File: src/rtl/imm_enc_if.sv
// imm_enc_if: request/response bundle for the constant-load encoder.
//   Request : in_valid, in_ready, in_value[31:0], in_rt[4:0]
//   Response: out_valid, out_ready, out_instr[31:0], out_eop[1:0], out_last
//   modport master - request producer and instruction consumer
//   modport slave  - the encoder
interface imm_enc_if;
  logic        in_valid;
  logic        in_ready;
  logic [31:0] in_value;
  logic [4:0]  in_rt;
  logic        out_valid;
  logic        out_ready;
  logic [31:0] out_instr;
  logic [1:0]  out_eop;
  logic        out_last;

  modport master (
    output in_valid, in_value, in_rt, out_ready,
    input  in_ready, out_valid, out_instr, out_eop, out_last
  );

  modport slave (
    input  in_valid, in_value, in_rt, out_ready,
    output in_ready, out_valid, out_instr, out_eop, out_last
  );
endinterface

File: src/rtl/imm_enc.sv
// imm_enc: turns a 32-bit constant plus destination register into the shortest
// MIPS load sequence (addiu / ori / lui, or lui+ori for a full 32-bit value).
//   clk, rst_n  - clock, asynchronous active-low reset
//   bus (slave) - request in (in_valid/in_ready/in_value/in_rt),
//                 words out (out_valid/out_ready/out_instr/out_eop/out_last)
//   USE_ADDIU   - nonzero allows the sign-extended addiu form
// Optional macro IMM_ENC_STATS_EN adds stat_words / stat_pairs counters.
module imm_enc #(
  parameter int unsigned USE_ADDIU = 1
) (
  input  logic       clk,
  input  logic       rst_n,
  imm_enc_if.slave   bus
`ifdef IMM_ENC_STATS_EN
  ,
  output logic [15:0] stat_words,
  output logic [15:0] stat_pairs
`endif
);

  localparam int unsigned IW = 16;
  localparam int unsigned RW = 5;
  localparam int unsigned OW = 6;
  localparam int unsigned SW = 16;

  localparam logic [OW-1:0] OP_ADDIU = 6'b001001;
  localparam logic [OW-1:0] OP_ORI   = 6'b001101;
  localparam logic [OW-1:0] OP_LUI   = 6'b001111;

  localparam logic [1:0] EOP_SIGN  = 2'b00;
  localparam logic [1:0] EOP_ZERO  = 2'b01;
  localparam logic [1:0] EOP_UPPER = 2'b10;

  typedef enum logic [1:0] {
    S_IDLE  = 2'd0,
    S_WORD1 = 2'd1,
    S_WORD2 = 2'd2
  } state_t;

  state_t        state_q, state_nxt;

  logic          in_ready_q;
  logic          out_valid_q, out_valid_nxt;
  logic [31:0]   out_instr_q, out_instr_nxt;
  logic [1:0]    out_eop_q,   out_eop_nxt;
  logic          out_last_q,  out_last_nxt;
  logic [IW-1:0] lo_q, lo_nxt;
  logic [RW-1:0] rt_q, rt_nxt;

  logic          accept_c;
  logic          hs_c;

  logic [IW-1:0] hi_c;
  logic [IW-1:0] lo_c;
  logic          sext_ok_c;
  logic          zext_ok_c;
  logic          upper_ok_c;
  logic [31:0]   cls_instr_c;
  logic [1:0]    cls_eop_c;
  logic          cls_single_c;

  assign accept_c = bus.in_valid && in_ready_q;
  assign hs_c     = out_valid_q && bus.out_ready;

  // Classify the incoming constant; first word and whether a second follows.
  always_comb begin
    hi_c         = bus.in_value[31:16];
    lo_c         = bus.in_value[15:0];
    sext_ok_c    = (USE_ADDIU != 0) &&
                   ((&bus.in_value[31:15]) || !(|bus.in_value[31:15]));
    zext_ok_c    = !(|hi_c);
    upper_ok_c   = !(|lo_c);
    cls_instr_c  = {OP_LUI, 5'd0, bus.in_rt, hi_c};
    cls_eop_c    = EOP_UPPER;
    cls_single_c = 1'b0;
    if (sext_ok_c) begin
      cls_instr_c  = {OP_ADDIU, 5'd0, bus.in_rt, lo_c};
      cls_eop_c    = EOP_SIGN;
      cls_single_c = 1'b1;
    end else if (zext_ok_c) begin
      cls_instr_c  = {OP_ORI, 5'd0, bus.in_rt, lo_c};
      cls_eop_c    = EOP_ZERO;
      cls_single_c = 1'b1;
    end else if (upper_ok_c) begin
      cls_single_c = 1'b1;
    end
  end

  // State register.
  always_ff @(posedge clk or negedge rst_n) begin
    if (!rst_n) begin
      state_q <= S_IDLE;
    end else begin
      state_q <= state_nxt;
    end
  end

  // Next-state logic; a single-word request carries out_last on word 1.
  always_comb begin
    state_nxt = state_q;
    case (state_q)
      S_IDLE:  if (accept_c) state_nxt = S_WORD1;
      S_WORD1: if (hs_c)     state_nxt = out_last_q ? S_IDLE : S_WORD2;
      S_WORD2: if (hs_c)     state_nxt = S_IDLE;
      default:               state_nxt = S_IDLE;
    endcase
  end

  // Next values of the registered outputs and captured request fields.
  always_comb begin
    out_valid_nxt = out_valid_q;
    out_instr_nxt = out_instr_q;
    out_eop_nxt   = out_eop_q;
    out_last_nxt  = out_last_q;
    lo_nxt        = lo_q;
    rt_nxt        = rt_q;
    case (state_q)
      S_IDLE: begin
        if (accept_c) begin
          out_valid_nxt = 1'b1;
          out_instr_nxt = cls_instr_c;
          out_eop_nxt   = cls_eop_c;
          out_last_nxt  = cls_single_c;
          lo_nxt        = lo_c;
          rt_nxt        = bus.in_rt;
        end
      end
      S_WORD1: begin
        if (hs_c) begin
          if (out_last_q) begin
            out_valid_nxt = 1'b0;
            out_last_nxt  = 1'b0;
          end else begin
            // Second word ORs the low half into the register lui just set.
            out_instr_nxt = {OP_ORI, rt_q, rt_q, lo_q};
            out_eop_nxt   = EOP_ZERO;
            out_last_nxt  = 1'b1;
          end
        end
      end
      S_WORD2: begin
        if (hs_c) begin
          out_valid_nxt = 1'b0;
          out_last_nxt  = 1'b0;
        end
      end
      default: begin
        out_valid_nxt = 1'b0;
        out_last_nxt  = 1'b0;
      end
    endcase
  end

  // Output and capture registers; in_ready mirrors the upcoming IDLE state.
  always_ff @(posedge clk or negedge rst_n) begin
    if (!rst_n) begin
      in_ready_q  <= 1'b0;
      out_valid_q <= 1'b0;
      out_instr_q <= 32'd0;
      out_eop_q   <= EOP_SIGN;
      out_last_q  <= 1'b0;
      lo_q        <= '0;
      rt_q        <= '0;
    end else begin
      in_ready_q  <= (state_nxt == S_IDLE);
      out_valid_q <= out_valid_nxt;
      out_instr_q <= out_instr_nxt;
      out_eop_q   <= out_eop_nxt;
      out_last_q  <= out_last_nxt;
      lo_q        <= lo_nxt;
      rt_q        <= rt_nxt;
    end
  end

  assign bus.in_ready  = in_ready_q;
  assign bus.out_valid = out_valid_q;
  assign bus.out_instr = out_instr_q;
  assign bus.out_eop   = out_eop_q;
  assign bus.out_last  = out_last_q;

`ifdef IMM_ENC_STATS_EN
  logic [SW-1:0] stat_words_q;
  logic [SW-1:0] stat_pairs_q;

  // Handshake counters; wrap naturally at 2^16.
  always_ff @(posedge clk or negedge rst_n) begin
    if (!rst_n) begin
      stat_words_q <= '0;
      stat_pairs_q <= '0;
    end else begin
      if (hs_c) begin
        stat_words_q <= SW'(stat_words_q + SW'(1));
      end
      if (hs_c && (state_q == S_WORD2)) begin
        stat_pairs_q <= SW'(stat_pairs_q + SW'(1));
      end
    end
  end

  assign stat_words = stat_words_q;
  assign stat_pairs = stat_pairs_q;
`endif

endmodule

File: src/flat_wrapper.sv
// flat-port wrapper written by rule: the top's interface ports become plain ports
module imm_enc_flat 
#(
  parameter int unsigned USE_ADDIU = 1
)
  (clk, rst_n, bus_in_valid, bus_in_value, bus_in_rt, bus_out_ready, bus_in_ready, bus_out_valid, bus_out_instr, bus_out_eop, bus_out_last);
  imm_enc_if bus_i ();
  input  logic clk;
  input  logic rst_n;
  input wire logic [$bits(bus_i.in_valid)-1:0] bus_in_valid;
  input wire logic [$bits(bus_i.in_value)-1:0] bus_in_value;
  input wire logic [$bits(bus_i.in_rt)-1:0] bus_in_rt;
  input wire logic [$bits(bus_i.out_ready)-1:0] bus_out_ready;
  output wire logic [$bits(bus_i.in_ready)-1:0] bus_in_ready;
  output wire logic [$bits(bus_i.out_valid)-1:0] bus_out_valid;
  output wire logic [$bits(bus_i.out_instr)-1:0] bus_out_instr;
  output wire logic [$bits(bus_i.out_eop)-1:0] bus_out_eop;
  output wire logic [$bits(bus_i.out_last)-1:0] bus_out_last;
  assign bus_i.in_valid = bus_in_valid;
  assign bus_i.in_value = bus_in_value;
  assign bus_i.in_rt = bus_in_rt;
  assign bus_i.out_ready = bus_out_ready;
  assign bus_in_ready = bus_i.in_ready;
  assign bus_out_valid = bus_i.out_valid;
  assign bus_out_instr = bus_i.out_instr;
  assign bus_out_eop = bus_i.out_eop;
  assign bus_out_last = bus_i.out_last;
  imm_enc #(.USE_ADDIU(USE_ADDIU)) u_core (.clk(clk), .rst_n(rst_n), .bus(bus_i));
endmodule
File: config.mk
export PLATFORM = asap7
export DESIGN_NAME = imm_enc_flat
export DESIGN_NICKNAME = d
export VERILOG_FILES = /design/src/rtl/imm_enc_if.sv /design/src/rtl/imm_enc.sv /design/src/flat_wrapper.sv
export SDC_FILE = /design/constraint.sdc
export NUM_CORES = 1
export LEC_CHECK = 0
export ABC_CLOCK_PERIOD_IN_PS = 380
export BUFFER_PORTS_ARGS = -buffer_cell BUFx2_ASAP7_75t_R
export CAP_MARGIN = 20
export CORE_ASPECT_RATIO = 1.1
export CORE_MARGIN = 2.5
export CORE_UTILIZATION = 40
export CORNER = TC
export CTS_CLUSTER_DIAMETER = 10
export DETAILED_ROUTE_END_ITERATION = 12
export GPL_ROUTABILITY_DRIVEN = 0
export HOLD_SLACK_MARGIN = 6.0
export SLEW_MARGIN = 20
export SYNTH_ARGS = -nofsm -noshare
export SYNTH_HDL_FRONTEND = slang
export SYNTH_SLANG_ARGS = --single-unit
export TNS_END_PERCENT = 30
File: constraint.sdc
# times in ps, capacitances in fF
create_clock -name clk -period 380 [get_ports clk]
set_input_delay 19 -clock clk [delete_from_list [all_inputs] [get_ports clk]]
set_output_delay 19 -clock clk [all_outputs]
set_load 3 [all_outputs]
==> flow_metrics.py, run 1 <==
metrics = {
    "finish": {
        "final_common_cell": "BUFx2",
        "diodes": 0,
        "area_growth_pct": 38.8,
        "drive_gt1_frac": 0.439,
        "stdcell_area_um2": 59.4,
        "final_cell_mix": "BUFx2, DFFASRHQNx1, TIEHIx1",
        "fin_cells": 590,
        "final_net_count": 552,
    },
    "timing": {
        "fin_crit_ps": 299,
        "setup_tns_ps": 0,
        "maxSlewViolCount": 0,
        "finalHoldViolations": 0,
        "fmax_mhz": 3350,
        "setup_viol": 0,
        "clock_skew_ps": 5.95,
        "period_share": 0.786,
        "worstMarginPinSlew_ps": 142,
        "rsz0062_at_grt": "false",
        "timing.slew.headroom": 0.555,
    },
    "grt": {
        "grt_max_degree": 33,
        "grt_pass1_wl_um": 1780,
        "grt.overflow.total": 0,
        "grt_pass1_vias": 3305,
        "grt_use_total": 0.0584,
    },
    "synthesis": {
        "yosys-top-cells-area": "DFFASRHQNx1, AO21x1, NOR2x1, INVx1, AO221x2",
        "netlist_instances": 295,
        "synth_area_per_cell_um2": 0.145,
        "synth_cell_types": 36,
        "synth.cell_area_um2": 42.8,
        "yosysSeqAreaShare": 0.496,
        "synth_top_cell_by_area": "DFFASRHQNx1",
        "ys_seq_elements": 56,
        "synth_top_cell_area_share": 0.496,
        "yosys_warnings": 1,
    },
    "critical_path": {
        "cp.required_ps": 422,
        "path_cells": "INVx2, OR4x1, AOI21x1, BUFx3, AND3x1, AO221x1",
        "worst_path_largest_cell_delay_ps": 74,
        "worstSetupPathType": "reg -> reg",
        "end_kind": "flop",
        "worst-path-max-fanout": 14,
        "cp_slowest_cell": "DFFASRHQNx1",
        "cp.arrival_ps": 341,
        "cp-start-kind": "flop",
    },
    "detailed_routing": {
        "first_pass_iters": 4,
        "vias_per_cell": 6.03,
        "drtIter0Drc": 117,
        "drt_drc_violations_left": 0,
        "antenna_left": 0,
        "vias": 3555,
        "wl_um": 1160,
        "wl_per_cell_um": 1.96,
    },
    "run": {
        "cap_viol_max_count": 0,
    },
    "hold_path": {
        "worst_hold_path_type": "in -> async",
    },
    "run_status": {
        "run_status": "complete, no violations",
    },
    "power": {
        "p_per_area_nw_per_um2": 15400,
        "vdd_ir_drop_max_mv": 4.67,
        "p_leak_nw": 39.2,
    },
    "clock_network": {
        "clock_sinks": 56,
        "clock_path_buffers": 2,
        "numCtsBuffers": 5,
        "clock_latency_ps": 59,
        "cts_setup_buffers": 0,
        "ctsHoldBuffers": 82,
        "htree_num_levels": 2,
        "cts_root_buf": "BUFx2",
        "path_clk_slew_ps": 50,
        "cts-resized-gates": 0,
        "cts_tree": "done",
    },
    "floorplan": {
        "die_area_um2": 236,
        "num_rows": 39,
        "num_io_pins": 78,
        "dieHeight_um": 15.8,
        "die_x_um": 14.9,
        "coreArea_um2": 103,
        "initial_core_util": 0.416,
    },
    "placement": {
        "placed_area_um2": 52.1,
        "hpwl_um": 854,
        "io_buffers": 75,
        "placedCellCount": 491,
    },
}
-- critical path: cells and delay by family (launching register included) --
| family | cells | cell delay (ps) |
|---|---|---|
| AO/OA/AOI/OAI | 2 | 47 |
| buffers and inverters | 2 | 57 |
| flip-flops | 1 | 74 |
| AND/OR/NAND/NOR | 2 | 99 |
-- Yosys cell counts --
cell type / instances
OAI22x1: 1
OA22x2: 1
OR4x2: 3
AND4x1: 2
AO22x2: 1
TIELOx1: 1
AO32x1: 3
OR5x1: 2
AOI21x1: 2
OR2x2: 2
TIEHIx1: 1
AO21x1: 37
BUFx3: 1
OA211x2: 1
AO221x1: 3
OR3x1: 4
AND4x2: 1
XOR2x2: 1
OR4x1: 16
AND3x1: 6
NAND2x1: 13
AND5x2: 1
AND2x2: 10
OA21x2: 8
INVx1: 42
AOI22x1: 1
AOI221x1: 1
AND3x2: 3
BUFx2: 18
NOR2x1: 26
AO221x2: 11
DFFASRHQNx1: 56
OAI21x1: 13
NAND3x1: 1
BUFx6f: 1
INVx2: 1
-- logic make-up (layout without fill, tap and decap cells) --
group | count (synthesis) | count (layout) | synth area share
compound gates | 83 | 83 | 0.216
xor+xnor | 1 | 1 | 0.00375
buf+inv | 63 | 224 | 0.0804
flops | 56 | 56 | 0.496
other cells | 2 | 58 | 0.00204
simple gates | 90 | 90 | 0.202
-- registers in the layout, summed over array words and instances, names as in the netlist --
name / count
u_core.bus.out_eop: 1
u_core.bus.out_last: 1
u_core.lo_q: 16
u_core.bus.out_valid: 1
u_core.bus.out_instr: 29
u_core.state_q: 2
u_core.bus.in_ready: 1
u_core.rt_q: 5
-- power by group --
group | internal [mW] | leakage (nW) | switching (mW)
Sequential | 0.286 | 9.63 | 0.0559
Combinational | 0.232 | 28.8 | 0.260
Clock | 0.0282 | 0.793 | 0.0531
Total | 0.546 | 39.2 | 0.369
-- through the flow --
step                      setup WS, ps   util  power, mW  hold slack [ps]
after floorplan                    118      -      0.707            -2.16
after global placement            98.0  0.506      0.806             45.8
after detailed placement          91.8  0.506      0.809             46.0
after CTS                         83.1  0.571      0.920             6.02
after global routing              71.5  0.577      0.955             6.27
final                             81.3  0.577      0.915             8.37
-- routing by layer --
layer,wire [um],part of all wire,GRT usage,up-vias
M1,-,-,-,1384
M2,403,0.35,0.115,1899
M3,562,0.49,0.118,227
M4,125,0.11,0.0279,45
M5,67,0.058,0.0237,0
M6,0,0,0,0
M7,0,0,0,-
-- final cells by class --
class                   instances  area [um2]
tie cells                      58        2.54
clock buffers                   7       0.642
fillers                       573        43.5
multi-input cells             174        18.1
well taps                      78        2.27
flip-flops and latches         56        21.2
clock inverters                 1      0.0729
inverters                      43        1.90
repair buffers                173        12.7
-- final timing paths --
path                                                       from                              endpoint  slack (ps)  depth (start not counted)
setup / recovery                u_core.bus.out_last$_DFFE_PN0P_  u_core.bus.out_instr[11]$_DFFE_PN0P_          81                          6
hold / removal                                            rst_n   u_core.bus.out_instr[6]$_DFFE_PN0P_           8                          4
setup reg to reg                u_core.bus.out_last$_DFFE_PN0P_  u_core.bus.out_instr[11]$_DFFE_PN0P_          81                          6
hold reg to reg            u_core.bus.out_instr[26]$_DFFE_PN0P_  u_core.bus.out_instr[26]$_DFFE_PN0P_          54                          1
max in group asynchronous                                 rst_n  u_core.bus.out_instr[13]$_DFFE_PN0P_         313                          4
min in group clk                               bus_in_value[10]           u_core.lo_q[10]$_DFFE_PN0P_           9                          4
Note: power is estimated with default switching activity, not from simulation.
==> run 2, diff against run 1 <==
ABC_AREA = 1   (was unset)
ABC_CLOCK_PERIOD_IN_PS = 273   (was 380)
clock period = 273 ps   (was 380 ps; I/O delays follow)
==> run 2 against run 1 <==
Core utilization is 3.2 points lower. Routed wire length is 3.5% higher. Sequential share of layout area is 4.7 points lower. Critical path depth is 3 higher. Count of clock-buffer cells in the layout stayed put. Sequential power is 41% higher. Fmax is 11% higher. Combinational power is 100% higher. Critical path type unchanged. Critical endpoint is now u_core.bus.out_instr[6]$_DFFE_PN0P_.
==> flow_metrics.py, run 2 <==
metrics = {
    "run_status": {
        "run_status": "complete, no violations",
    },
    "floorplan": {
        "num_io_pins": 78,
        "die_x_um": 15.9,
        "initial_core_util": 0.413,
        "die_area_um2": 269,
        "dieHeight_um": 16.9,
        "coreArea_um2": 125,
        "num_rows": 43,
    },
    "timing": {
        "setup_tns_ps": 0,
        "clock_skew_ps": 4.52,
        "maxSlewViolCount": 0,
        "fin_crit_ps": 270,
        "rsz0062_at_grt": "true",
        "setup_viol": 0,
        "worstMarginPinSlew_ps": 175,
        "worst_slack_ps": 2.74,
        "worst_hold_slack_ps": 5.26,
        "fmax_mhz": 3700,
        "finalHoldViolations": 0,
        "period_share": 0.990,
        "timing.slew.headroom": 0.453,
    },
    "finish": {
        "final_cell_mix": "BUFx2, INVx1, NOR2x1",
        "register_area_um2": 21.2,
        "fin_cells": 696,
        "area_growth_pct": 31.8,
        "drive_gt1_frac": 0.357,
        "utilization": 0.545,
        "fillerInstances": 691,
        "multi_input_comb_area_um2": 25.0,
        "final_common_cell": "BUFx2",
        "final_net_count": 650,
        "largest_reg_flops": 29,
        "diodes": 0,
    },
    "detailed_routing": {
        "drt_drc_violations_left": 0,
        "vias_per_cell": 5.65,
        "wl_um": 1200,
        "wl_per_cell_um": 1.72,
        "antenna_left": 0,
        "vias": 3933,
        "first_pass_iters": 3,
        "drtIter0Drc": 29,
        "wl_m4_um": 109,
        "m2_length_um": 433,
        "wl_m3_um": 601,
        "highest_layer": "M5",
    },
    "synthesis": {
        "netlist_instances": 397,
        "yosys-top-cells-area": "DFFASRHQNx1, NOR2x1, AO21x1, NAND2x1, AOI21x1",
        "synth_area_per_cell_um2": 0.131,
        "synth_top_cell_by_area": "DFFASRHQNx1",
        "synth_top_cell_area_share": 0.410,
        "synth_ff_type": "DFFASRHQNx1",
        "yosys_warnings": 1,
        "synth_cell_types": 29,
        "yosysMostFrequentCell": "INVx1",
        "yosysSeqAreaShare": 0.410,
        "ys_top_cells_by_count": "INVx1, NOR2x1, DFFASRHQNx1",
        "ys_seq_elements": 56,
        "async_flop_share": 1.00,
        "synth.cell_area_um2": 51.8,
    },
    "clock_network": {
        "cts-resized-gates": 0,
        "numCtsBuffers": 5,
        "path_clk_slew_ps": 31,
        "cts_root_buf": "BUFx4",
        "clock_path_buffers": 2,
        "clock_latency_ps": 61,
        "clock_sinks": 56,
        "cts_tree": "done",
        "htree_num_levels": 2,
    },
    "placement": {
        "io_buffers": 75,
        "hpwl_um": 932,
        "pre_cts_ws_ps": 3.51,
        "placedCellCount": 609,
    },
    "hold_path": {
        "worst_hold_path_type": "in -> async",
    },
    "critical_path": {
        "worstSetupPathType": "reg -> reg",
        "r2r_end": "u_core.bus.out_instr[6]$_DFFE_PN0P_",
        "path_cells": "INVx4, NOR2x2, NAND2x2, OAI21x1, NOR2x2, BUFx6f, NOR2x1, AO21x1, NAND2x2",
        "reg2reg_slack_ps": 3,
        "reg2reg_from": "u_core.state_q[1]$_DFF_PN0_",
        "worst-path-max-fanout": 13,
        "cp_slowest_cell": "DFFASRHQNx1",
        "worst_path_largest_cell_delay_ps": 79,
        "cp.arrival_ps": 315,
        "cp.required_ps": 318,
        "end_kind": "flop",
        "worst_r2r_path_depth": 9,
        "cp-start-kind": "flop",
    },
    "grt": {
        "grt_pass1_wl_um": 1900,
        "grt_use_total": 0.0544,
        "grt_max_degree": 57,
        "grt.overflow.total": 0,
        "grt_pass1_vias": 3785,
    },
    "run": {
        "cap_viol_max_count": 0,
    },
    "power": {
        "p_leak_nw": 46.1,
        "vdd_ir_drop_max_mv": 12.1,
        "p_per_area_nw_per_um2": 23800,
    },
}
run 2: metal layers:
layer | vias up | track usage
M5 | 0 | 0.0188
M7 | - | 0
M3 | 187 | 0.114
M4 | 40 | 0.0190
M6 | 0 | 0
M2 | 2090 | 0.112
M1 | 1616 | -
run 2: cells by family (layout without fill, tap and decap cells):
| family | count (synthesis) | after routing | synth area share |
|---|---|---|---|
| compound gates | 105 | 105 | 0.214 |
| buf+inv | 86 | 243 | 0.107 |
| flops | 56 | 56 | 0.410 |
| other cells | 2 | 58 | 0.00169 |
| simple gates | 148 | 148 | 0.268 |
run 2: metrics by stage:
stage | power (mW) | cell area [um2]
3_3_place_gp | 1.45 | 61.5
4_1_cts | 1.64 | 68.2
5_1_grt | 1.70 | 68.3
2_1_floorplan | 1.33 | 54.3
3_5_place_dp | 1.46 | 61.5
6_report | 1.63 | 68.3
run 2: worst max-delay path, delay by kind of cell, from the launching register on:
family	cells	cell delay [ps]
compound gates	2	47
buf+inv	2	44
simple gates	5	81
flops	1	79
run 2: worst max-delay path by stage:
stage	slack, ps	startpoint	to	cells past startpoint
after detailed placement	4	u_core.state_q[1]$_DFF_PN0_	u_core.bus.out_instr[3]$_DFFE_PN0P_	9
after CTS	2	u_core.state_q[1]$_DFF_PN0_	u_core.bus.out_instr[3]$_DFFE_PN0P_	9
after global placement	10	u_core.state_q[0]$_DFF_PN0_	u_core.bus.out_instr[3]$_DFFE_PN0P_	8
after floorplan	-1	u_core.state_q[1]$_DFF_PN0_	u_core.bus.out_instr[11]$_DFFE_PN0P_	10
final	3	u_core.state_q[1]$_DFF_PN0_	u_core.bus.out_instr[6]$_DFFE_PN0P_	9
after global routing	-8	u_core.state_q[1]$_DFF_PN0_	u_core.bus.out_instr[3]$_DFFE_PN0P_	9
run 2: area by class of cell:
class | instances | share of cell area
tie cells | 58 | 0.0371
flip-flops and latches | 56 | 0.311
clock inverters | 1 | 0.00149
clock buffers | 7 | 0.0134
repair buffers | 173 | 0.194
well taps | 86 | 0.0367
multi-input cells | 253 | 0.365
inverters | 62 | 0.0412
run 2: report_power, final:
part	internal, mW	switching (mW)
Clock	0.0665	0.0794
Sequential	0.415	0.0671
Combinational	0.442	0.559
Total	0.924	0.706
run 2: what timing repair did:
item,4_1_cts,5_1_grt
setup buffers,0,1
endpoints found under the setup margin,0,21
hold buffers,77,1
hold endpoints to repair,103,1
==> run 3, diff against run 2 <==
PLACE_DENSITY = 0.65   (was unset)
==> run 3 against run 2 <==
Critical path depth decreased by 1. Clock power decreased by 16%. Routed wire length increased by 3.9%. Fmax decreased by 0.58%. Total power increased by 0.61%. Core utilization increased by 0.35 points. Largest power group unchanged. Sequential share of layout area decreased by 0.20 points. Non-clock buffer count increased by 3. Global-route usage increased by 0.16 points.
==> flow_metrics.py, run 3 (synthesis results as in run 2) <==
metrics = {
    "critical_path": {
        "end_kind": "flop",
        "reg2reg_slack_ps": 1,
        "cp.arrival_ps": 315,
        "worst-path-max-fanout": 10,
        "reg2reg_from": "u_core.state_q[0]$_DFF_PN0_",
        "worst_r2r_path_depth": 8,
        "cp.required_ps": 316,
        "worstSetupPathType": "reg -> reg",
        "cp-start-kind": "flop",
        "r2r_end": "u_core.bus.out_instr[3]$_DFFE_PN0P_",
    },
    "timing": {
        "timing.slew.headroom": 0.714,
        "fmax_mhz": 3680,
        "worstMarginPinSlew_ps": 91.6,
        "finalHoldViolations": 0,
        "clock_skew_ps": 4.12,
        "maxSlewViolCount": 0,
        "setup_viol": 0,
        "fin_crit_ps": 272,
        "rsz0062_at_grt": "true",
        "period_share": 0.996,
        "setup_tns_ps": 0,
    },
    "clock_network": {
        "path_clk_slew_ps": 33,
        "clock_latency_ps": 60,
        "clock_sinks": 56,
        "cts_root_buf": "BUFx4",
        "clock_path_buffers": 2,
        "htree_num_levels": 2,
        "numCtsBuffers": 5,
        "cts_tree": "done",
    },
    "finish": {
        "final_cell_mix": "BUFx2, INVx1, NOR2x1, DFFASRHQNx1, TIEHIx1",
        "largest_reg_flops": 29,
        "area_growth_pct": 32.7,
        "stdcell_area_um2": 68.8,
        "drive_gt1_frac": 0.362,
        "diodes": 0,
        "final_common_cell": "BUFx2",
        "fin_cells": 699,
        "fillerInstances": 699,
        "register_area_um2": 21.2,
        "multi_input_comb_area_um2": 25.1,
        "final_net_count": 653,
    },
    "placement": {
        "io_buffers": 75,
        "placedCellCount": 607,
        "placed_area_um2": 61.5,
        "hpwl_um": 945,
    },
    "grt": {
        "grt_pass1_wl_um": 1960,
        "grt_max_degree": 37,
        "grt_pass1_vias": 3891,
        "grt.overflow.total": 0,
        "grt_use_total": 0.0560,
    },
    "floorplan": {
        "die_x_um": 15.9,
        "num_io_pins": 78,
        "initial_core_util": 0.413,
        "dieHeight_um": 16.9,
        "die_area_um2": 269,
        "coreArea_um2": 125,
        "num_rows": 43,
    },
    "hold_path": {
        "hold_path_startpoint": "bus_in_value[28]",
        "whs_path_depth": 6,
        "hold_end": "u_core.bus.out_instr[12]$_DFFE_PN0P_",
        "worst_hold_path_type": "in -> reg",
    },
    "detailed_routing": {
        "first_pass_iters": 4,
        "drt_drc_violations_left": 0,
        "vias": 4122,
        "drtIter0Drc": 51,
        "wl_per_cell_um": 1.78,
        "antenna_left": 0,
        "wl_um": 1250,
        "vias_per_cell": 5.90,
    },
    "run": {
        "cap_viol_max_count": 0,
    },
    "power": {
        "p_leak_nw": 46.8,
        "p_per_area_nw_per_um2": 23800,
        "vdd_ir_drop_max_mv": 10.6,
    },
    "run_status": {
        "run_status": "complete, no violations",
    },
}
-- run 3: how the worst max path moves through the flow --
stage / depth (start not counted) / startpoint / to
6_report: 8 / u_core.state_q[0]$_DFF_PN0_ / u_core.bus.out_instr[3]$_DFFE_PN0P_
5_1_grt: 9 / u_core.state_q[1]$_DFF_PN0_ / u_core.bus.out_instr[10]$_DFFE_PN0P_
4_1_cts: 9 / u_core.state_q[1]$_DFF_PN0_ / u_core.bus.out_instr[3]$_DFFE_PN0P_
3_5_place_dp: 9 / u_core.state_q[1]$_DFF_PN0_ / u_core.bus.out_instr[3]$_DFFE_PN0P_
3_3_place_gp: 9 / u_core.state_q[1]$_DFF_PN0_ / u_core.bus.out_instr[3]$_DFFE_PN0P_
2_1_floorplan: 10 / u_core.state_q[1]$_DFF_PN0_ / u_core.bus.out_instr[11]$_DFFE_PN0P_
-- run 3: stage by stage --
step           hold WS [ps]  power [mW]   util  setup WS [ps]
2_1_floorplan         -7.51        1.33      -          -1.44
3_3_place_gp           30.4        1.45  0.490           9.25
3_5_place_dp           30.4        1.46  0.490           2.68
4_1_cts                6.02        1.60  0.539           1.23
5_1_grt                6.26        1.71  0.548          -6.50
6_report               5.15        1.64  0.548           1.18
-- run 3: worst max-delay path: stages (launching register included) --
cell and delay, ps:
DFFASRHQNx1 84, AND2x2 36, INVx2 9, OAI21x1 15
NOR2x2 26, BUFx6f 28, NOR2x1 12, AO21x1 28
NAND2x2 14
-- run 3: per-layer routing --
metal  global-route usage  vias to the layer above  wire [um]
M1                      -                     1622          -
M2                  0.119                     2232        438
M3                  0.112                      221        616
M4                 0.0237                       47        134
M5                 0.0179                        0         56
M6                      0                        0          0
M7                      0                        -          0
-- run 3: what timing repair did --
item,4_1_cts,5_1_grt
setup buffers,0,6
gates resized for setup,0,7
endpoints found under the setup margin,0,23
endpoints found under the hold margin,67,4
hold buffers,73,4
-- run 3: final cells by class --
type	instances	share of cell area
inverter	62	0.0411
multi-input combinational	253	0.365
sequential	56	0.309
tap	86	0.0365
clock inverter	2	0.00276
clock buffer	6	0.00848
tie	58	0.0369
timing repair buffer	176	0.201
-- run 3: power by group --
| part | total (mW) | internal [mW] | switching, mW | leakage, nW |
|---|---|---|---|---|
| Sequential | 0.482 | 0.415 | 0.0674 | 9.71 |
| Clock | 0.122 | 0.0414 | 0.0808 | 0.895 |
| Combinational | 1.04 | 0.460 | 0.575 | 36.2 |
| Total | 1.64 | 0.916 | 0.724 | 46.8 |
